Note: the PDK is modified. The flow below ran on ASAP7 with modified .lib files, in which the cells' delays, pin capacitances and power were randomly rescaled. The results are therefore not those of the original ASAP7. The other PDK files (.lef, .gds, wire RC) are unchanged.

### src/rtl/bit_serializer_pkg.sv
// rtl/bit_serializer_pkg.sv - shared state type, default timing and helpers for bit_serializer
package bit_serializer_pkg;

   typedef enum logic [2:0] {
      S_IDLE     = 3'd0,
      S_WAIT_RDY = 3'd1,
      S_SETUP    = 3'd2,
      S_STROBE   = 3'd3,
      S_GAP      = 3'd4
   } ser_state_t;

   localparam int DEF_DATA_WIDTH   = 8;
   localparam int DEF_SETUP_CYCLES = 10;
   localparam int DEF_HOLD_CYCLES  = 10;
   localparam int DEF_GAP_CYCLES   = 10;

   // Largest of three phase lengths; sizes the shared phase counter.
   function automatic int max3(input int a, input int b, input int c);
      int m;
      m = a;
      if (b > m) m = b;
      if (c > m) m = c;
      return m;
   endfunction

endpackage

### src/rtl/rise_detect.sv
// rtl/rise_detect.sv - single-flop rising-edge detector for a same-clock level
module rise_detect (
   input  logic clock,
   input  logic reset,
   input  logic sig_in,
   output logic rise_out
);

   logic prev_q;
   logic prev_d;

   // Next value of the delayed copy is simply the current level.
   always_comb begin
      prev_d = sig_in;
   end

   // Delayed copy of the level; cleared so a level already high after reset reads as an edge.
   always_ff @(posedge clock or posedge reset) begin
      if (reset) begin
         prev_q <= 1'b0;
      end else begin
         prev_q <= prev_d;
      end
   end

   assign rise_out = sig_in & ~prev_q;

endmodule

### src/rtl/bit_serializer.sv
// rtl/bit_serializer.sv - byte-to-serial transmitter with setup/strobe/gap bit timing (option: BIT_SERIALIZER_MSB_FIRST_EN)
module bit_serializer
   import bit_serializer_pkg::*;
#(
   parameter int DATA_WIDTH   = DEF_DATA_WIDTH,
   parameter int SETUP_CYCLES = DEF_SETUP_CYCLES,
   parameter int HOLD_CYCLES  = DEF_HOLD_CYCLES,
   parameter int GAP_CYCLES   = DEF_GAP_CYCLES
) (
   input  logic                  clock,
   input  logic                  reset,
   input  logic [DATA_WIDTH-1:0] data_in,
   input  logic                  valid_in,
   output logic                  ready_out,
   input  logic                  status_in,
   output logic                  data_out,
   output logic                  write_out,
   output logic                  busy_out,
   output logic                  done_out
);

   localparam int PH_MAX = max3(SETUP_CYCLES, HOLD_CYCLES, GAP_CYCLES);
   localparam int PH_W   = $clog2(PH_MAX + 1);
   localparam int BIT_W  = (DATA_WIDTH > 1) ? $clog2(DATA_WIDTH) : 1;

   localparam logic [PH_W-1:0]  SETUP_LOAD = PH_W'(SETUP_CYCLES - 1);
   localparam logic [PH_W-1:0]  HOLD_LOAD  = PH_W'(HOLD_CYCLES - 1);
   localparam logic [PH_W-1:0]  GAP_LOAD   = PH_W'(GAP_CYCLES - 1);
   localparam logic [BIT_W-1:0] LAST_BIT   = BIT_W'(DATA_WIDTH - 1);

   ser_state_t            state_q,     state_d;
   logic [DATA_WIDTH-1:0] shift_q,     shift_d;
   logic [BIT_W-1:0]      bit_cnt_q,   bit_cnt_d;
   logic [PH_W-1:0]       phase_q,     phase_d;
   logic                  armed_q,     armed_d;
   logic                  data_out_q,  data_out_d;
   logic                  write_out_q, write_out_d;
   logic                  done_q,      done_d;

   logic                  status_rise;
   logic                  wait_exit;
   logic [DATA_WIDTH-1:0] shift_adv;
   logic                  head_now;
   logic                  head_adv;

   rise_detect u_rise_detect (
      .clock    (clock),
      .reset    (reset),
      .sig_in   (status_in),
      .rise_out (status_rise)
   );

   // Bit order selection: the shift direction and the tapped end of the register.
   always_comb begin
`ifdef BIT_SERIALIZER_MSB_FIRST_EN
      shift_adv = {shift_q[DATA_WIDTH-2:0], 1'b0};
      head_now  = shift_q[DATA_WIDTH-1];
      head_adv  = shift_adv[DATA_WIDTH-1];
`else
      shift_adv = {1'b0, shift_q[DATA_WIDTH-1:1]};
      head_now  = shift_q[0];
      head_adv  = shift_adv[0];
`endif
   end

   // Next-state, counters and registered-output values for the transmit sequence.
   always_comb begin
      state_d     = state_q;
      shift_d     = shift_q;
      bit_cnt_d   = bit_cnt_q;
      phase_d     = phase_q;
      data_out_d  = data_out_q;
      write_out_d = 1'b0;
      done_d      = 1'b0;
      wait_exit   = 1'b0;

      case (state_q)
         S_IDLE: begin
            if (valid_in) begin
               shift_d   = data_in;
               bit_cnt_d = '0;
               state_d   = S_WAIT_RDY;
            end
         end

         S_WAIT_RDY: begin
            if (armed_q) begin
               wait_exit  = 1'b1;
               phase_d    = SETUP_LOAD;
               data_out_d = head_now;
               state_d    = S_SETUP;
            end
         end

         S_SETUP: begin
            if (phase_q == '0) begin
               phase_d     = HOLD_LOAD;
               write_out_d = 1'b1;
               state_d     = S_STROBE;
            end else begin
               phase_d = phase_q - 1'b1;
            end
         end

         S_STROBE: begin
            if (phase_q == '0) begin
               phase_d = GAP_LOAD;
               state_d = S_GAP;
            end else begin
               phase_d     = phase_q - 1'b1;
               write_out_d = 1'b1;
            end
         end

         S_GAP: begin
            if (phase_q == '0) begin
               if (bit_cnt_q < LAST_BIT) begin
                  shift_d    = shift_adv;
                  bit_cnt_d  = bit_cnt_q + 1'b1;
                  phase_d    = SETUP_LOAD;
                  data_out_d = head_adv;
                  state_d    = S_SETUP;
               end else begin
                  done_d  = 1'b1;
                  state_d = S_IDLE;
               end
            end else begin
               phase_d = phase_q - 1'b1;
            end
         end

         default: begin
            state_d = S_IDLE;
         end
      endcase

      // A fresh edge always arms, even on the cycle a previous arm is consumed.
      armed_d = status_rise | (armed_q & ~wait_exit);
   end

   // State, datapath and output registers; reset abandons any partial word at once.
   always_ff @(posedge clock or posedge reset) begin
      if (reset) begin
         state_q     <= S_IDLE;
         shift_q     <= '0;
         bit_cnt_q   <= '0;
         phase_q     <= '0;
         armed_q     <= 1'b0;
         data_out_q  <= 1'b0;
         write_out_q <= 1'b0;
         done_q      <= 1'b0;
      end else begin
         state_q     <= state_d;
         shift_q     <= shift_d;
         bit_cnt_q   <= bit_cnt_d;
         phase_q     <= phase_d;
         armed_q     <= armed_d;
         data_out_q  <= data_out_d;
         write_out_q <= write_out_d;
         done_q      <= done_d;
      end
   end

   assign ready_out = (state_q == S_IDLE);
   assign busy_out  = (state_q != S_IDLE);
   assign data_out  = data_out_q;
   assign write_out = write_out_q;
   assign done_out  = done_q;

endmodule

### config.mk
export PLATFORM = asap7
export DESIGN_NAME = bit_serializer
export DESIGN_NICKNAME = d
export VERILOG_FILES = /design/src/rtl/bit_serializer_pkg.sv /design/src/rtl/rise_detect.sv /design/src/rtl/bit_serializer.sv
export SDC_FILE = /design/constraint.sdc
export NUM_CORES = 1
export LEC_CHECK = 0
export BUFFER_PORTS_ARGS = -buffer_cell BUFx4_ASAP7_75t_R
export CORE_ASPECT_RATIO = 0.8
export CORE_UTILIZATION = 50
export CORNER = TC
export CTS_CLUSTER_DIAMETER = 30
export DETAILED_ROUTE_END_ITERATION = 8
export PLACE_DENSITY = 0.74
export SLEW_MARGIN = 20
export SYNTH_ARGS = -nofsm -noshare
export SYNTH_HDL_FRONTEND = slang
export SYNTH_HIERARCHICAL = 1
export SYNTH_MINIMUM_KEEP_SIZE = 0
export SYNTH_SLANG_ARGS = --single-unit
export TC_NLDM_LIB_FILES = /design/modified/asap7sc7p5t_AO_RVT_TT_nldm_211120.lib /design/modified/asap7sc7p5t_INVBUF_RVT_TT_nldm_220122.lib /design/modified/asap7sc7p5t_OA_RVT_TT_nldm_211120.lib /design/modified/asap7sc7p5t_SIMPLE_RVT_TT_nldm_211120.lib /design/modified/asap7sc7p5t_SEQ_RVT_TT_nldm_220123.lib
export TNS_END_PERCENT = 100
### constraint.sdc
# times in ps, capacitances in fF
create_clock -name clock -period 240 [get_ports clock]
set_input_delay 48 -clock clock [delete_from_list [all_inputs] [get_ports clock]]
set_output_delay 48 -clock clock [all_outputs]
set_load 1 [all_outputs]
### asap7_excerpts/config.mk
# Some lines of asap7/config.mk
# The design's config.mk overrides what is set with ?=.
export DONT_USE_CELLS          = *x1p*_ASAP7* *xp*_ASAP7*
export DONT_USE_CELLS          += SDF* ICG*
export IO_PLACER_H             ?= M4
export IO_PLACER_V             ?= M5
export MIN_ROUTING_LAYER       ?= M2
export MIN_CLK_ROUTING_LAYER   ?= M4
export MAX_ROUTING_LAYER       ?= M7
### asap7_excerpts/tech.lef
# Some lines of asap7/lef/asap7_tech_1x_201209.lef
LAYER M2
  TYPE ROUTING ;
  DIRECTION HORIZONTAL ;
  WIDTH 0.018 ;
  PITCH 0.045 0.036 ;
END M2
LAYER M3
  TYPE ROUTING ;
  DIRECTION VERTICAL ;
  PITCH 0.036 ;
  WIDTH 0.018 ;
END M3
LAYER M4
  TYPE ROUTING ;
  DIRECTION HORIZONTAL ;
  PITCH 0.048 ;
  WIDTH 0.024 ;
END M4
LAYER M5
  TYPE ROUTING ;
  DIRECTION VERTICAL ;
  PITCH 0.048 ;
  WIDTH 0.024 ;
END M5
LAYER M6
  TYPE ROUTING ;
  DIRECTION HORIZONTAL ;
  PITCH 0.064 ;
  WIDTH 0.032 ;
END M6
LAYER M7
  TYPE ROUTING ;
  DIRECTION VERTICAL ;
  PITCH 0.064 ;
  WIDTH 0.032 ;
  TYPE ROUTING ;
  DIRECTION VERTICAL ;
END M7
# Some lines of asap7/lef/asap7sc7p5t_28_R_1x_220121a.lef
SITE asap7sc7p5t
  CLASS CORE ;
  SIZE 0.054 BY 0.270 ;
END asap7sc7p5t
### asap7_excerpts/setRC.tcl
# Some lines of asap7/setRC.tcl
# kohm/um and fF/um, for estimates until the routed wires are extracted.
set_layer_rc -layer M2 -resistance 4.62311E-02 -capacitance 1.84542E-01
set_layer_rc -layer M3 -resistance 3.63251E-02 -capacitance 1.53955E-01
set_layer_rc -layer M4 -resistance 2.03083E-02 -capacitance 1.89434E-01
set_layer_rc -layer M5 -resistance 1.93005E-02 -capacitance 1.71593E-01
set_layer_rc -layer M6 -resistance 1.18619E-02 -capacitance 1.76146E-01
set_layer_rc -layer M7 -resistance 1.25311E-02 -capacitance 1.47030E-01
set_wire_rc -signal -resistance 3.23151E-02 -capacitance 1.73323E-01
set_wire_rc -clock -resistance 5.13971E-02 -capacitance 1.44549E-01
### asap7_excerpts/modified/cells.lib
/* Modified .lib (not the original ASAP7 values) */
/* Excerpt of the modified library that the flow read. It holds, for a selection of cell families,
   the type with the most total area after synthesis of the first run. Some cells of the worst setup
   path after synthesis of the first run are included. Some of that path's arcs have their delay
   table, with only the index points near the path's slews and loads. Of an arc's conditions, only
   those that set its delay on the path are kept. Further tables are examples, with their first few
   index points only. All files have the units and conditions of the first. Other cells, attributes
   and tables are omitted. */
/* /design/modified/asap7sc7p5t_AO_RVT_TT_nldm_211120.lib (modified) */
library (asap7sc7p5t_AO_RVT_TT_nldm_211120) {
  delay_model : table_lookup;
  capacitive_load_unit (1,ff);
  leakage_power_unit : "1pW";
  time_unit : "1ps";
  voltage_unit : "1V";
  nom_voltage : 0.7;
  lu_table_template (delay_template_7x7_x1) {
    variable_1 : input_net_transition;
    variable_2 : total_output_net_capacitance;
  }
  power_lut_template (power_template_7x7_x1) {
    variable_1 : input_transition_time;
    variable_2 : total_output_net_capacitance;
  }
  cell (AO21x1_ASAP7_75t_R) {
    area : 0.08748;
    leakage_power () {
      value : 95.8531;
    }
    pin (Y) {
      direction : output;
      function : "(A1 * A2) + (B)";
      max_capacitance : 46.08;
      internal_power () {
        related_pin : "B";
        when : "(!A1 * !A2)";
        rise_power (power_template_7x7_x1) {
          index_1 ("5, 10, 20");
          index_2 ("0.72, 1.44");
          values ( \
            "0.114211, 0.118792", \
            "0.109511, 0.113833", \
            "0.104905, 0.108547" \
          );
        }
      }
    }
    pin (A1) {
      direction : input;
      capacitance : 0.639429;
    }
    pin (A2) {
      direction : input;
      capacitance : 0.655523;
    }
    pin (B) {
      direction : input;
      capacitance : 0.656348;
    }
  }
  cell (AOI21x1_ASAP7_75t_R) {
    area : 0.11664;
    pin (Y) {
      direction : output;
      function : "(!A1 * !B) + (!A2 * !B)";
      max_capacitance : 23.04;
      timing () {
        related_pin : "B";
        timing_sense : negative_unate;
        timing_type : combinational;
        when : "(A1 * !A2)";
        cell_rise (delay_template_7x7_x1) {
          index_1 ("10, 20, 40");
          index_2 ("0.72, 1.44");
          values ( \
            "9.40328, 11.7602", \
            "11.9045, 14.3385", \
            "15.336, 18.6338" \
          );
        }
      }
    }
    pin (A1) {
      direction : input;
      capacitance : 1.2794;
    }
    pin (A2) {
      direction : input;
      capacitance : 1.10778;
    }
    pin (B) {
      direction : input;
      capacitance : 1.30453;
    }
  }
}
/* /design/modified/asap7sc7p5t_INVBUF_RVT_TT_nldm_220122.lib (modified) */
library (asap7sc7p5t_INVBUF_RVT_TT_nldm_211120) {
  lu_table_template (delay_template_7x7_x1) {
    variable_1 : input_net_transition;
    variable_2 : total_output_net_capacitance;
  }
  cell (BUFx6f_ASAP7_75t_R) {
    area : 0.1458;
    leakage_power () {
      value : 396.994;
    }
    pin (Y) {
      direction : output;
      function : "A";
      max_capacitance : 184.32;
      timing () {
        related_pin : "A";
        timing_sense : positive_unate;
        timing_type : combinational;
        cell_rise (delay_template_7x7_x1) {
          index_1 ("5, 10, 20");
          index_2 ("2.88, 5.76");
          values ( \
            "16.3047, 18.9925", \
            "18.2261, 20.9084", \
            "21.8953, 24.5667" \
          );
        }
      }
    }
    pin (A) {
      direction : input;
      capacitance : 1.69605;
    }
  }
  cell (INVx1_ASAP7_75t_R) {
    area : 0.04374;
    leakage_power () {
      value : 31.2069;
    }
    pin (Y) {
      direction : output;
      function : "!A";
      max_capacitance : 46.08;
      timing () {
        related_pin : "A";
        timing_sense : negative_unate;
        timing_type : combinational;
        cell_rise (delay_template_7x7_x1) {
          index_1 ("5, 10");
          index_2 ("0.72, 1.44");
          values ( \
            "7.94322, 11.3174", \
            "10.0043, 13.3583" \
          );
        }
      }
    }
    pin (A) {
      direction : input;
      capacitance : 0.781109;
    }
  }
}
/* /design/modified/asap7sc7p5t_OA_RVT_TT_nldm_211120.lib (modified) */
library (asap7sc7p5t_OA_RVT_TT_nldm_211120) {
  lu_table_template (delay_template_7x7_x1) {
    variable_1 : input_net_transition;
    variable_2 : total_output_net_capacitance;
  }
  cell (OA211x2_ASAP7_75t_R) {
    area : 0.11664;
    leakage_power () {
      value : 122.003;
    }
    pin (Y) {
      direction : output;
      function : "(A1 * B * C) + (A2 * B * C)";
      max_capacitance : 92.16;
    }
    pin (A1) {
      direction : input;
      capacitance : 0.663805;
    }
    pin (A2) {
      direction : input;
      capacitance : 0.702995;
    }
    pin (B) {
      direction : input;
      capacitance : 0.535584;
    }
    pin (C) {
      direction : input;
      capacitance : 0.550057;
    }
  }
  cell (OA21x2_ASAP7_75t_R) {
    area : 0.10206;
    pin (Y) {
      direction : output;
      function : "(A1 * B) + (A2 * B)";
      max_capacitance : 92.16;
      timing () {
        related_pin : "B";
        timing_sense : positive_unate;
        timing_type : combinational;
        when : "(A1 * !A2)";
        cell_fall (delay_template_7x7_x1) {
          index_1 ("20, 40, 80");
          index_2 ("2.88, 5.76, 11.52");
          values ( \
            "27.8216, 33.5117, 44.0994", \
            "34.6422, 40.433, 51.0297", \
            "44.1359, 50.1647, 60.9437" \
          );
        }
      }
    }
    pin (A1) {
      direction : input;
      capacitance : 0.75437;
    }
    pin (A2) {
      direction : input;
      capacitance : 0.795452;
    }
    pin (B) {
      direction : input;
      capacitance : 0.778809;
    }
  }
}
/* /design/modified/asap7sc7p5t_SIMPLE_RVT_TT_nldm_211120.lib (modified) */
library (asap7sc7p5t_SIMPLE_RVT_TT_nldm_211120) {
  lu_table_template (delay_template_7x7_x1) {
    variable_1 : input_net_transition;
    variable_2 : total_output_net_capacitance;
  }
  power_lut_template (power_template_7x7_x1) {
    variable_1 : input_transition_time;
    variable_2 : total_output_net_capacitance;
  }
  cell (AND2x2_ASAP7_75t_R) {
    area : 0.08748;
    leakage_power () {
      value : 113.837;
    }
    pin (Y) {
      direction : output;
      function : "(A * B)";
      max_capacitance : 92.16;
      timing () {
        related_pin : "A";
        timing_sense : positive_unate;
        timing_type : combinational;
        cell_rise (delay_template_7x7_x1) {
          index_1 ("5, 10, 20");
          index_2 ("1.44, 2.88, 5.76");
          values ( \
            "18.6405, 22.0778, 28.0498", \
            "19.8025, 23.2294, 29.2244", \
            "22.017, 25.4381, 31.4177" \
          );
        }
      }
    }
    pin (A) {
      direction : input;
      capacitance : 0.695989;
    }
    pin (B) {
      direction : input;
      capacitance : 0.757904;
    }
  }
  cell (NAND2x1_ASAP7_75t_R) {
    area : 0.08748;
    leakage_power () {
      value : 56.566;
    }
    pin (Y) {
      direction : output;
      function : "(!A) + (!B)";
      max_capacitance : 46.08;
      timing () {
        related_pin : "A";
        timing_sense : negative_unate;
        timing_type : combinational;
        cell_rise (delay_template_7x7_x1) {
          index_1 ("5, 10");
          index_2 ("0.72, 1.44");
          values ( \
            "9.13185, 11.7403", \
            "10.6414, 13.3355" \
          );
        }
      }
      internal_power () {
        related_pin : "B";
        rise_power (power_template_7x7_x1) {
          index_1 ("5, 10");
          index_2 ("0.72, 1.44, 2.88");
          values ( \
            "0.259819, 0.270155, 0.278526", \
            "0.249598, 0.257695, 0.267062" \
          );
        }
      }
    }
    pin (A) {
      direction : input;
      capacitance : 1.24763;
    }
    pin (B) {
      direction : input;
      capacitance : 1.24782;
    }
  }
  cell (NOR2x1_ASAP7_75t_R) {
    area : 0.08748;
    leakage_power () {
      value : 52.5202;
    }
    pin (Y) {
      direction : output;
      function : "(!A * !B)";
      max_capacitance : 46.08;
      timing () {
        related_pin : "A";
        timing_sense : negative_unate;
        timing_type : combinational;
        cell_rise (delay_template_7x7_x1) {
          index_1 ("5, 10, 20");
          index_2 ("0.72, 1.44");
          values ( \
            "6.45732, 8.40936", \
            "7.50346, 9.4709", \
            "9.16443, 11.3537" \
          );
        }
      }
    }
    pin (A) {
      direction : input;
      capacitance : 1.04141;
    }
    pin (B) {
      direction : input;
      capacitance : 1.05787;
    }
  }
  cell (OR3x1_ASAP7_75t_R) {
    area : 0.08748;
    leakage_power () {
      value : 87.92;
    }
    pin (Y) {
      direction : output;
      function : "(A) + (B) + (C)";
      max_capacitance : 46.08;
      timing () {
        related_pin : "A";
        timing_sense : positive_unate;
        timing_type : combinational;
        cell_fall (delay_template_7x7_x1) {
          index_1 ("20, 40, 80, 160");
          index_2 ("1.44, 2.88");
          values ( \
            "33.9078, 39.9398", \
            "39.5721, 45.6694", \
            "47.9926, 54.2623", \
            "60.2324, 66.693" \
          );
        }
      }
    }
    pin (A) {
      direction : input;
      capacitance : 0.615169;
    }
    pin (B) {
      direction : input;
      capacitance : 0.575184;
    }
    pin (C) {
      direction : input;
      capacitance : 0.575482;
    }
  }
  cell (TIEHIx1_ASAP7_75t_R) {
    area : 0.04374;
    leakage_power () {
      value : 0.815455;
    }
    pin (H) {
      direction : output;
      function : "1";
    }
  }
  cell (XNOR2x2_ASAP7_75t_R) {
    area : 0.16038;
    leakage_power () {
      value : 276.748;
    }
    pin (Y) {
      direction : output;
      function : "(A * B) + (!A * !B)";
      max_capacitance : 92.16;
      timing () {
        related_pin : "A";
        timing_sense : positive_unate;
        timing_type : combinational;
        when : "B";
        cell_rise (delay_template_7x7_x1) {
          index_1 ("5, 10, 20");
          index_2 ("1.44, 2.88");
          values ( \
            "27.7067, 32.3826", \
            "29.1675, 33.8428", \
            "32.012, 36.6718" \
          );
        }
      }
    }
    pin (A) {
      direction : input;
      capacitance : 1.04074;
    }
    pin (B) {
      direction : input;
      capacitance : 1.00617;
    }
  }
}
/* /design/modified/asap7sc7p5t_SEQ_RVT_TT_nldm_220123.lib (modified) */
library (asap7sc7p5t_SEQ_RVT_TT_nldm_220123) {
  lu_table_template (delay_template_7x7) {
    variable_1 : input_net_transition;
    variable_2 : total_output_net_capacitance;
  }
  power_lut_template (passive_power_template_7x1) {
    variable_1 : input_transition_time;
  }
  cell (DFFASRHQNx1_ASAP7_75t_R) {
    area : 0.37908;
    leakage_power () {
      value : 178.904;
    }
    pin (QN) {
      direction : output;
      function : "IQN";
      max_capacitance : 46.08;
      timing () {
        related_pin : "CLK";
        timing_sense : non_unate;
        timing_type : rising_edge;
        cell_fall (delay_template_7x7) {
          index_1 ("5, 10");
          index_2 ("1.44, 2.88, 5.76, 11.52");
          values ( \
            "59.2957, 68.5604, 82.2582, 104.305", \
            "61.0551, 70.3243, 84.022, 106.074" \
          );
        }
      }
    }
    pin (CLK) {
      direction : input;
      capacitance : 0.611027;
      internal_power () {
        when : "(!D * !RESETN * !SETN * !QN)";
        rise_power (passive_power_template_7x1) {
          index_1 ("5, 10");
          values ( \
            "0.403191, 0.398803" \
          );
        }
      }
    }
    pin (D) {
      direction : input;
      capacitance : 0.741416;
    }
    pin (RESETN) {
      direction : input;
      capacitance : 0.976523;
    }
    pin (SETN) {
      direction : input;
      capacitance : 1.42487;
    }
    ff (IQN,IQNN) {
      clear : "!SETN";
      clocked_on : "CLK";
      next_state : "!D";
      preset : "!RESETN";
    }
  }
}
(results with the modified .lib)
== Cells and area after synthesis of the first run, for the excerpt's cell types ==
Instances and area
  DFFASRHQNx1: number 23, area of all instances 8.719 µm²
  AO21x1: number 13, area of all instances 1.137 µm²
  NAND2x1: number 13, area of all instances 1.137 µm²
  AOI21x1: number 9, area of all instances 1.050 µm²
  OA211x2: number 7, area of all instances 0.816 µm²
  INVx1: number 18, area of all instances 0.787 µm²
  AND2x2: number 7, area of all instances 0.612 µm²
  BUFx6f: number 4, area of all instances 0.583 µm²
  OA21x2: number 4, area of all instances 0.408 µm²
  OR3x1: number 4, area of all instances 0.350 µm²
  NOR2x1: number 3, area of all instances 0.262 µm²
  XNOR2x2: number 1, area of all instances 0.160 µm²
  TIEHIx1: number 2, area of all instances 0.087 µm²
  other types (18): number 35, area of all instances 4.228 µm²
  total: number 143, area of all instances 20.339 µm²

== Cell delays on the worst setup path before layout of the first run ==
Ideal clock, no wire load.
Start of the path
  kind: register to register
  clock arrival at the launching flip-flop: 0.0 ps
Arc by arc
  DFFASRHQNx1: pins CLK -> QN, edge in and out rise -> fall, slew at the input 0.0 ps, load capacitance 3.74 fF, arc delay 70.9 ps
  OR3x1: pins A -> Y, edge in and out fall -> fall, slew at the input 44.5 ps, load capacitance 1.64 fF, arc delay 41.4 ps
  OR3x2: pins C -> Y, edge in and out fall -> fall, slew at the input 19.2 ps, load capacitance 4.54 fF, arc delay 46.9 ps
  OA21x2: pins B -> Y, edge in and out fall -> fall, slew at the input 25.6 ps, load capacitance 3.69 fF, arc delay 31.3 ps
  OA211x2: pins B -> Y, edge in and out fall -> fall, slew at the input 20.7 ps, load capacitance 1.30 fF, arc delay 44.0 ps
  AOI21x1: pins B -> Y, edge in and out fall -> rise, slew at the input 16.6 ps, load capacitance 0.74 fF, arc delay 11.1 ps
At the end point
  arrival: 245.7 ps
  required time: 216.5 ps
  setup slack: -29.2 ps

(results with the modified .lib)
==> flow_summary.json, run 1 <==
{
  "synth_comb_area_leader": "simple AND/OR/NAND/NOR gates",
  "status": "finished with violations",
  "async_reset_ff_share_pct": 100,
  "via_per_inst": 6.21,
  "gp_congestion": 0.516,
  "arrival_ps": 254,
  "swShare_pct": 25.5,
  "dr_total_vias": 1645,
  "power_frac_comb_pct": 7.2,
  "numCtsBuffers": 3,
  "die-area_um2": 70.3,
  "switching_power_mw": 0.0537,
  "clockBufferDepth": 2,
  "start_util_pct": 53.2,
  "synth_common_cells": "DFFASRHQNx1, INVx1, AO21x1, NAND2x1, AOI21x1",
  "hold_viol": 0,
  "yosysSeqAreaShare_pct": 42.9,
  "grt_usage_pct": 8.10,
  "p_seq_share_pct": 57.6,
  "syn-cell-area_um2": 20.3,
  "grt_pass1_vias": 1544,
  "grt_first_pass_wirelength_um": 729,
  "post_synth.cell_area_avg_um2": 0.142,
  "required_ps": 192,
  "p_int_mw": 0.157,
  "min_period_ps": 302,
  "synth.most_common_cell": "DFFASRHQNx1",
  "syn_to_final_growth_pct": 44.3,
  "cts_num_sinks": 23,
  "dp_hpwl_um": 295,
  "endpoint_kind": "primary output",
  "core_um2": 38.2,
  "ir_drop_v": 0.00234,
  "fin_nets": 238,
  "fin_util_pct": 76.8,
  "yosysWarnings": 33,
  "synth_cells": 143,
  "placed_area_um2": 26.1,
  "max-slew-margin-rel_pct": 69.8,
  "max_freq_mhz": 3310,
  "synth_top_area_share_pct": 42.9,
  "total_power_mw": 0.211,
  "dr.pass1.iters": 2,
  "synth.distinct_cells": 31,
  "worst_slew_pin_slew_ps": 96.7,
  "maxSlewViolCount": 0,
  "wl_per_cell_um": 1.63,
  "clk_pin_slew_ps": 55,
  "design_area_um2": 29.3,
  "synthAdderAreaFrac_pct": 0,
  "clock_latency_ps": 63,
  "crit_path_start_kind": "register",
  "cts_tree": "done",
  "drcViolationCount": 0,
  "rows": 20,
  "worstSetupPathType": "reg -> out",
  "fp.dieW_um": 9.13,
  "finalSetupViolCount": 22,
  "wl_um": 431,
  "clkPwrFrac_pct": 35.2,
  "grt_start_max_net_pins": 23,
  "synthSimpleGateAreaFrac_pct": 24.8,
  "violations": "negative setup slack",
  "cts_root_buf": "BUFx2",
  "synth_compound_area_share_pct": 23.4,
  "yosys.area.top_type": "DFFASRHQNx1",
  "layout_setup_ws_ps": -62.3,
  "die_h_um": 7.70,
  "powerDensity_mw_per_mm2": 7180,
  "synth-xor-area-share_pct": 0.789,
  "p_leak_nw": 28.3,
  "post-route-period-util_pct": 126,
  "fillCellCount": 181,
  "synth-seq-cells": 23,
  "htreeDepth": 1,
  "rsz0062_at_grt": "yes",
  "diodes": 0,
  "drt_iter0_drc": 25,
  "synth_flop_cell": "DFFASRHQNx1",
  "min_path_type": "in -> reg",
  "grt_overflow": 0,
  "maxCapViolCount": 0,
  "fin_skew_ps": 7.49,
  "synth_area_leaders": "DFFASRHQNx1, AO21x1, NAND2x1, AOI21x1, OA211x2",
  "drive_gt1_share_pct": 48.0,
  "pin_count": 17,
  "drtAntennaViolNets": 0,
  "numPortBuffers": 16,
  "worstPathMaxFanout": 3
}
routing by layer:
metal	up-vias	track usage, %	routed length (um)
M7	-	0	0
M6	0	0	0
M5	0	2.00	8
M4	11	2.55	43
M3	113	16.6	209
M2	890	18.3	169
M1	631	-	-
final cells by class:
cell class	instances	area [um^2]	share of cell area (%)
Tie cell	23	1.01	3.43
Timing Repair Buffer	60	6.11	20.8
Tap cell	40	1.17	3.97
Inverter	20	1.09	3.73
Multi-Input combinational cell	95	10.8	36.9
Sequential cell	23	8.72	29.7
Clock buffer	4	0.423	1.44
power groups by stage:
stage / clock network [mW] / logic (mW) / registers, mW
after floorplan: 0 / 0.00725 / 0.126
after global placement: 0 / 0.0140 / 0.126
after detailed placement: 0 / 0.0142 / 0.126
after CTS: 0.0744 / 0.0148 / 0.121
after global routing: 0.0779 / 0.0159 / 0.121
final: 0.0742 / 0.0151 / 0.121
state kept, by name, indices dropped and copies added, names as in the netlist:
register	flops
shift_q	8
phase_q	4
bit_cnt_q	3
state_q	3
armed_q	1
data_out	1
done_out	1
u_rise_detect/prev_q	1
write_out	1
path summary, 6_finish.rpt:
check                                       startpoint                        endpoint  slack [ps]  depth (start not counted)
worst max-delay path            state_q[2]$_DFFE_PP0P_                        busy_out         -62                          5
worst min-delay path                        data_in[7]          shift_q[7]$_DFFE_PP0P_           3                          2
worst max register to register  state_q[2]$_DFFE_PP0P_          shift_q[5]$_DFFE_PP0P_         -54                          7
worst min register to register  shift_q[2]$_DFFE_PP0P_          shift_q[2]$_DFFE_PP0P_          56                          1
max in group asynchronous                        reset          shift_q[4]$_DFFE_PP0P_         139                          5
min in group asynchronous                        reset  u_rise_detect/prev_q$_DFF_PP0_          22                          4
cell usage in the layout (no fill, tap or decap), types with 2 or more instances in the layout:
| master | n |
|---|---|
| OR3x1 | 4 |
| TIEHIx1 | 23 |
| DFFASRHQNx1 | 23 |
| AND3x4 | 3 |
| NAND2x1 | 11 |
| OR3x2 | 2 |
| BUFx6f | 11 |
| AO32x1 | 3 |
| AND3x1 | 4 |
| INVx2 | 2 |
| INVx1 | 14 |
| NOR2x1 | 3 |
| AOI21x1 | 9 |
| BUFx4 | 14 |
| OA211x2 | 7 |
| BUFx3 | 30 |
| OAI22x1 | 2 |
| AND4x1 | 2 |
| AO21x1 | 12 |
| BUFx2 | 6 |
| OR2x6 | 2 |
| AND2x4 | 4 |
| BUFx4f | 2 |
| OAI21x1 | 3 |
| OA21x2 | 4 |
| NAND2x2 | 6 |
| INVx5 | 2 |
| AND2x2 | 6 |
| AOI211x1 | 2 |
cells by family after synthesis:
| family | count (synthesis) |
|---|---|
| AOI/OAI and AO/OA | 43 |
| xor gates and xnor gates | 1 |
| buffers and inverters | 25 |
| DFF | 23 |
| other | 2 |
| and+or+nand+nor | 49 |
worst max-delay path, cell delays in order, from the launching register on:
cell	delay, ps
DFFASRHQNx1	80
BUFx3	32
AND3x4	29
BUFx6f	22
INVx3	10
BUFx6f	17
through the flow:
| stage | setup TNS, ps | hold WS (ps) | worst slack (ps) | std cells |
|---|---|---|---|---|
| final | -800 | 2.52 | -62.3 | 265 |
| after global routing | -941 | 0.925 | -70.3 | 265 |
| after global placement | -356 | 57.8 | -29.2 | 242 |
| after detailed placement | -393 | 58.7 | -33.8 | 242 |
| after floorplan | -268 | 29.6 | -28.3 | 164 |
| after CTS | -681 | 2.12 | -56.1 | 261 |
timing repair:
action                     CTS  global route
hold endpoints to repair     2             1
cloned                       2             0
pin swaps                   12            11
setup buffers               11             5
setup endpoints to repair   21            25
resized for setup           26             8
hold buffers                 2             1
(Power assumes the default switching activity.)
==> run 2: changes to the inputs <==
- BUFFER_PORTS_ARGS: -buffer_cell BUFx4_ASAP7_75t_R -> default
- DONT_BUFFER_PORTS: default -> 1
- PLACE_DENSITY: 0.74 -> default
- PLACE_DENSITY_LB_ADDON: default -> 0.3
(results with the modified .lib)
==> flow_summary.json, run 2 (synthesized netlist as in run 1, its figures left out) <==
{
  "largestRegisters": "shift_q (8), phase_q (4)",
  "required_ps": 285,
  "layout_setup_ws_ps": -51.9,
  "grt_overflow": 0,
  "grt_usage_pct": 7.36,
  "wl_m3_um": 200,
  "ff2ff_setup_slack_ps": -52,
  "drcViolationCount": 0,
  "htreeDepth": 1,
  "ir_drop_v": 0.00314,
  "min_period_ps": 292,
  "fin_cells": 254,
  "clk_pin_slew_ps": 54,
  "die-area_um2": 70.3,
  "start_util_pct": 53.2,
  "die_h_um": 7.70,
  "dr_total_vias": 1600,
  "layout_common_cells": "BUFx3, DFFASRHQNx1, TIEHIx1, BUFx2, INVx1",
  "rows": 20,
  "clockBufferDepth": 2,
  "p_leak_nw": 23.6,
  "cts_root_buf": "BUFx2",
  "fin_tns_setup_ps": -688,
  "violations": "negative setup slack",
  "grt_pass1_vias": 1509,
  "cts_num_sinks": 23,
  "crit_path_start_kind": "register",
  "dr.pass1.iters": 4,
  "wl_m4_um": 39,
  "drive_gt1_share_pct": 44.4,
  "numCtsBuffers": 3,
  "reg2regPathDepth": 6,
  "drtAntennaViolNets": 0,
  "startpoint": "state_q[0]$_DFFE_PP0P_",
  "status": "finished with violations",
  "wl_m2_um": 160,
  "min_path_type": "in -> reg",
  "pin_count": 17,
  "core_um2": 38.2,
  "r2r_end": "shift_q[3]$_DFFE_PP0P_",
  "endpoint_kind": "register",
  "maxCapViolCount": 0,
  "worstPathMaxFanout": 7,
  "worstSetupPathType": "reg -> reg",
  "numPortBuffers": 0,
  "fp.dieW_um": 9.13,
  "largest-register": "shift_q",
  "arrival_ps": 337,
  "finalSetupViolCount": 21,
  "total_power_mw": 0.209,
  "diodes": 0,
  "via_per_inst": 6.30,
  "fin_nets": 227,
  "holdPathEnd": "shift_q[5]$_DFFE_PP0P_",
  "post-route-period-util_pct": 122,
  "hold_path_depth": 3,
  "wl_um": 411,
  "powerDensity_mw_per_mm2": 7650,
  "grt_first_pass_wirelength_um": 676,
  "dpl.cell_count": 225,
  "wl_per_cell_um": 1.62,
  "largest_reg_flops": 8,
  "hp-start": "data_in[5]",
  "fin_skew_ps": 5.97,
  "layout_commonest_cell": "BUFx3",
  "clock_latency_ps": 61,
  "maxSlewViolCount": 0,
  "worst_slew_pin_slew_ps": 99.0,
  "syn_to_final_growth_pct": 34.3,
  "rr_startpoint": "state_q[0]$_DFFE_PP0P_",
  "hold_viol": 0,
  "cts_tree": "done",
  "gp_congestion": 0.528,
  "max-slew-margin-rel_pct": 69.1,
  "max_freq_mhz": 3430,
  "grt_start_max_net_pins": 23,
  "dp_hpwl_um": 286,
  "rsz0062_at_grt": "yes",
  "drt_iter0_drc": 29,
  "pre_cts_ws_ps": -28.7
}
-- run 2: worst max-delay path, cell delays in order, from the launching register on --
cell	delay (ps)
DFFASRHQNx1	96
BUFx3	37
NAND2x1	12
OR3x2	38
OA21x2	30
OA211x2	49
AOI21x1	12
-- run 2: how the worst max path moves through the flow --
stage | slack (ps) | endpoint | cells past startpoint
after global routing | -55 | shift_q[3]$_DFFE_PP0P_ | 6
after global placement | -23 | shift_q[5]$_DFFE_PP0P_ | 5
after floorplan | -28 | shift_q[1]$_DFFE_PP0P_ | 5
final | -52 | shift_q[3]$_DFFE_PP0P_ | 6
after detailed placement | -29 | shift_q[5]$_DFFE_PP0P_ | 5
after CTS | -46 | busy_out | 4
-- run 2: what timing repair did --
item                                    CTS  global route
endpoints found under the hold margin    31             3
endpoints found under the setup margin   22            22
pin swaps                                 3            10
setup buffers                             3             4
resized for setup                         8             9
hold buffers                             14             3
cloned                                    0             1
-- run 2: report_power, final --
part	internal [mW]	switching (mW)
Clock	0.0296	0.0443
Combinational	0.00507	0.00885
Sequential	0.121	0.000155
-- run 2: layer usage --
metal	vias up	global-route usage, %	share of wire [%]
M7	-	0	0
M6	0	0	0
M5	0	2.06	2.4
M4	13	2.15	9.5
M3	116	14.3	49
M2	863	17.4	39
M1	608	-	-
-- run 2: area by class of cell --
class	count	area (um^2)
tie	23	1.01
inverter	20	1.02
tap	40	1.17
fill	180	10.9
clock buffer	4	0.423
multi-input combinational	94	10.5
timing repair buffer	50	4.48
sequential	23	8.72
-- run 2: stage by stage --
stage | hold slack (ps) | area, um^2 | util, %
2_1_floorplan | 29.6 | 21.6 | -
3_3_place_gp | 29.8 | 24.3 | 63.7
3_5_place_dp | 29.9 | 24.3 | 63.7
4_1_cts | 0.712 | 26.4 | 69.2
5_1_grt | 0.381 | 27.3 | 71.5
6_report | 2.03 | 27.3 | 71.5
==> run 3: changes to the inputs <==
- CORE_MARGIN: default -> 1
- PLACE_DENSITY: default -> 0.81
- PLACE_DENSITY_LB_ADDON: 0.3 -> default
(results with the modified .lib)
==> flow_summary.json, run 3 (synthesized netlist as in run 1, its figures left out) <==
{
  "die-area_um2": 70.3,
  "grt_first_pass_wirelength_um": 690,
  "drt_iter0_drc": 16,
  "ff2ff_setup_slack_ps": -42,
  "htreeDepth": 1,
  "grt_overflow": 0,
  "multi_input_area_um2": 10.3,
  "clock_latency_ps": 61,
  "dr.pass1.iters": 4,
  "fin_util_pct": 71.1,
  "design_area_um2": 27.2,
  "worstPathMaxFanout": 7,
  "largest-register": "shift_q",
  "drtAntennaViolNets": 0,
  "layout_commonest_cell": "BUFx3",
  "worstSetupPathType": "reg -> reg",
  "syn_to_final_growth_pct": 33.6,
  "largestRegisters": "shift_q (8), phase_q (4)",
  "gp_congestion": 0.504,
  "core_um2": 38.2,
  "critPathMaxStageDelay_ps": 93,
  "finalSetupViolCount": 20,
  "wl_m4_um": 41,
  "cts_num_sinks": 23,
  "min_path_type": "in -> reg",
  "maxSlewViolCount": 0,
  "post-route-period-util_pct": 117,
  "clockBufferDepth": 2,
  "clk_pin_slew_ps": 53,
  "numPortBuffers": 0,
  "arrival_ps": 327,
  "grt_start_max_net_pins": 23,
  "fin_nets": 225,
  "fin_skew_ps": 6.97,
  "wl_m3_um": 217,
  "grt_usage_pct": 7.58,
  "holdPathEnd": "u_rise_detect/prev_q$_DFF_PP0_",
  "layout_setup_ws_ps": -41.8,
  "die_h_um": 7.70,
  "max-slew-margin-rel_pct": 70.5,
  "start_util_pct": 53.2,
  "hold_path_depth": 2,
  "pin_count": 17,
  "cp_cell_sequence": "BUFx3, NAND2x1, OR3x2, OA21x2, OA211x2, AOI21x1",
  "cts_root_buf": "BUFx2",
  "dr_total_vias": 1597,
  "drive_gt1_share_pct": 45.3,
  "dpl.cell_count": 223,
  "diodes": 0,
  "status": "finished with violations",
  "fillCellCount": 165,
  "wl_um": 432,
  "dp_hpwl_um": 293,
  "wl_m2_um": 160,
  "endpoint_kind": "register",
  "hold_viol": 0,
  "wl_per_cell_um": 1.71,
  "p_leak_nw": 23.6,
  "cts_tree": "done",
  "cp_top_family": "flip-flops",
  "crit_path_start_kind": "register",
  "placed_area_um2": 24.2,
  "rr_startpoint": "state_q[0]$_DFFE_PP0P_",
  "worst-path-stages": 6,
  "fin_tns_setup_ps": -508,
  "total_power_mw": 0.208,
  "fp.dieW_um": 9.13,
  "largest_reg_flops": 8,
  "maxCapViolCount": 0,
  "grt_pass1_vias": 1476,
  "drcViolationCount": 0,
  "min_period_ps": 282,
  "rows": 20,
  "worst-path-buf-inv": 1,
  "layout_common_cells": "BUFx3, DFFASRHQNx1, TIEHIx1, BUFx2, INVx1",
  "hp-start": "status_in",
  "r2r_end": "shift_q[3]$_DFFE_PP0P_",
  "fin_cells": 252,
  "violations": "negative setup slack",
  "via_per_inst": 6.34,
  "max_freq_mhz": 3550,
  "register_area_um2": 8.72,
  "numCtsBuffers": 3,
  "ir_drop_v": 0.00370,
  "powerDensity_mw_per_mm2": 7640,
  "slowest_stage": "DFFASRHQNx1",
  "required_ps": 285,
  "reg2regPathDepth": 6,
  "worst_slew_pin_slew_ps": 94.4,
  "rsz0062_at_grt": "yes"
}
## run 3: cell count changes in the layout (fill, tap and decap cells not counted)
cell,change
BUFx2,-1
INVx3,+2
INVx1,-1
AND3x2,+2
AND3x4,-1
INVx4,-1
NAND2x1,-1
BUFx6f,+1
AND3x1,-1
BUFx4f,+1
BUFx3,-2
## run 3: layout make-up
cell class | instances | area share (%)
clock buffer | 4 | 1.56
inverter | 20 | 3.81
multi-input combinational | 93 | 38.0
sequential | 23 | 32.1
tap | 40 | 4.29
tie | 23 | 3.70
timing repair buffer | 49 | 16.5
## run 3: worst register-to-register path: cells and delay by family, from the launching register on
family | cells | stage delay (ps)
flops | 1 | 93
compound gates | 3 | 91
simple gates | 2 | 49
buf+inv | 1 | 34
## run 3: routing by layer
metal  up-vias  global-route usage, %  part of all wire, %
M6           0                      0                    0
M1         603                      -                    -
M3          97                   16.1                   50
M5           0                   1.75                  2.8
M2         882                   16.8                   37
M7           -                      0                    0
M4          15                   2.09                  9.5
## run 3: timing repair
action | in CTS | in global routing
endpoints found under the hold margin | 29 | 4
hold buffers | 12 | 4
setup buffers | 8 | 2
pin swaps | 5 | 4
cloned | 0 | 0
setup endpoints to repair | 22 | 22
resized for setup | 8 | 9
## run 3: worst max path at each step
stage          slack, ps                     start                     end
2_1_floorplan        -28  bit_cnt_q[0]$_DFFE_PP0P_  shift_q[1]$_DFFE_PP0P_
4_1_cts              -37    state_q[0]$_DFFE_PP0P_  shift_q[4]$_DFFE_PP0P_
5_1_grt              -47    state_q[0]$_DFFE_PP0P_  shift_q[4]$_DFFE_PP0P_
3_3_place_gp         -18    state_q[1]$_DFFE_PP0P_  phase_q[3]$_DFFE_PP0P_
3_5_place_dp         -23    state_q[2]$_DFFE_PP0P_  shift_q[4]$_DFFE_PP0P_
6_report             -42    state_q[0]$_DFFE_PP0P_  shift_q[3]$_DFFE_PP0P_
## run 3: where the power goes
part	total, mW	switching [mW]	internal, mW
clock	0.0727	0.0432	0.0296
sequential	0.121	0.000157	0.121
combinational	0.0136	0.00869	0.00487
## run 3: stage by stage
step,hold slack (ps),setup WS [ps]
6_report,3.30,-41.8
3_3_place_gp,29.8,-17.8
4_1_cts,0.448,-36.9
3_5_place_dp,29.8,-23.4
2_1_floorplan,29.6,-28.3
5_1_grt,0.325,-47.1
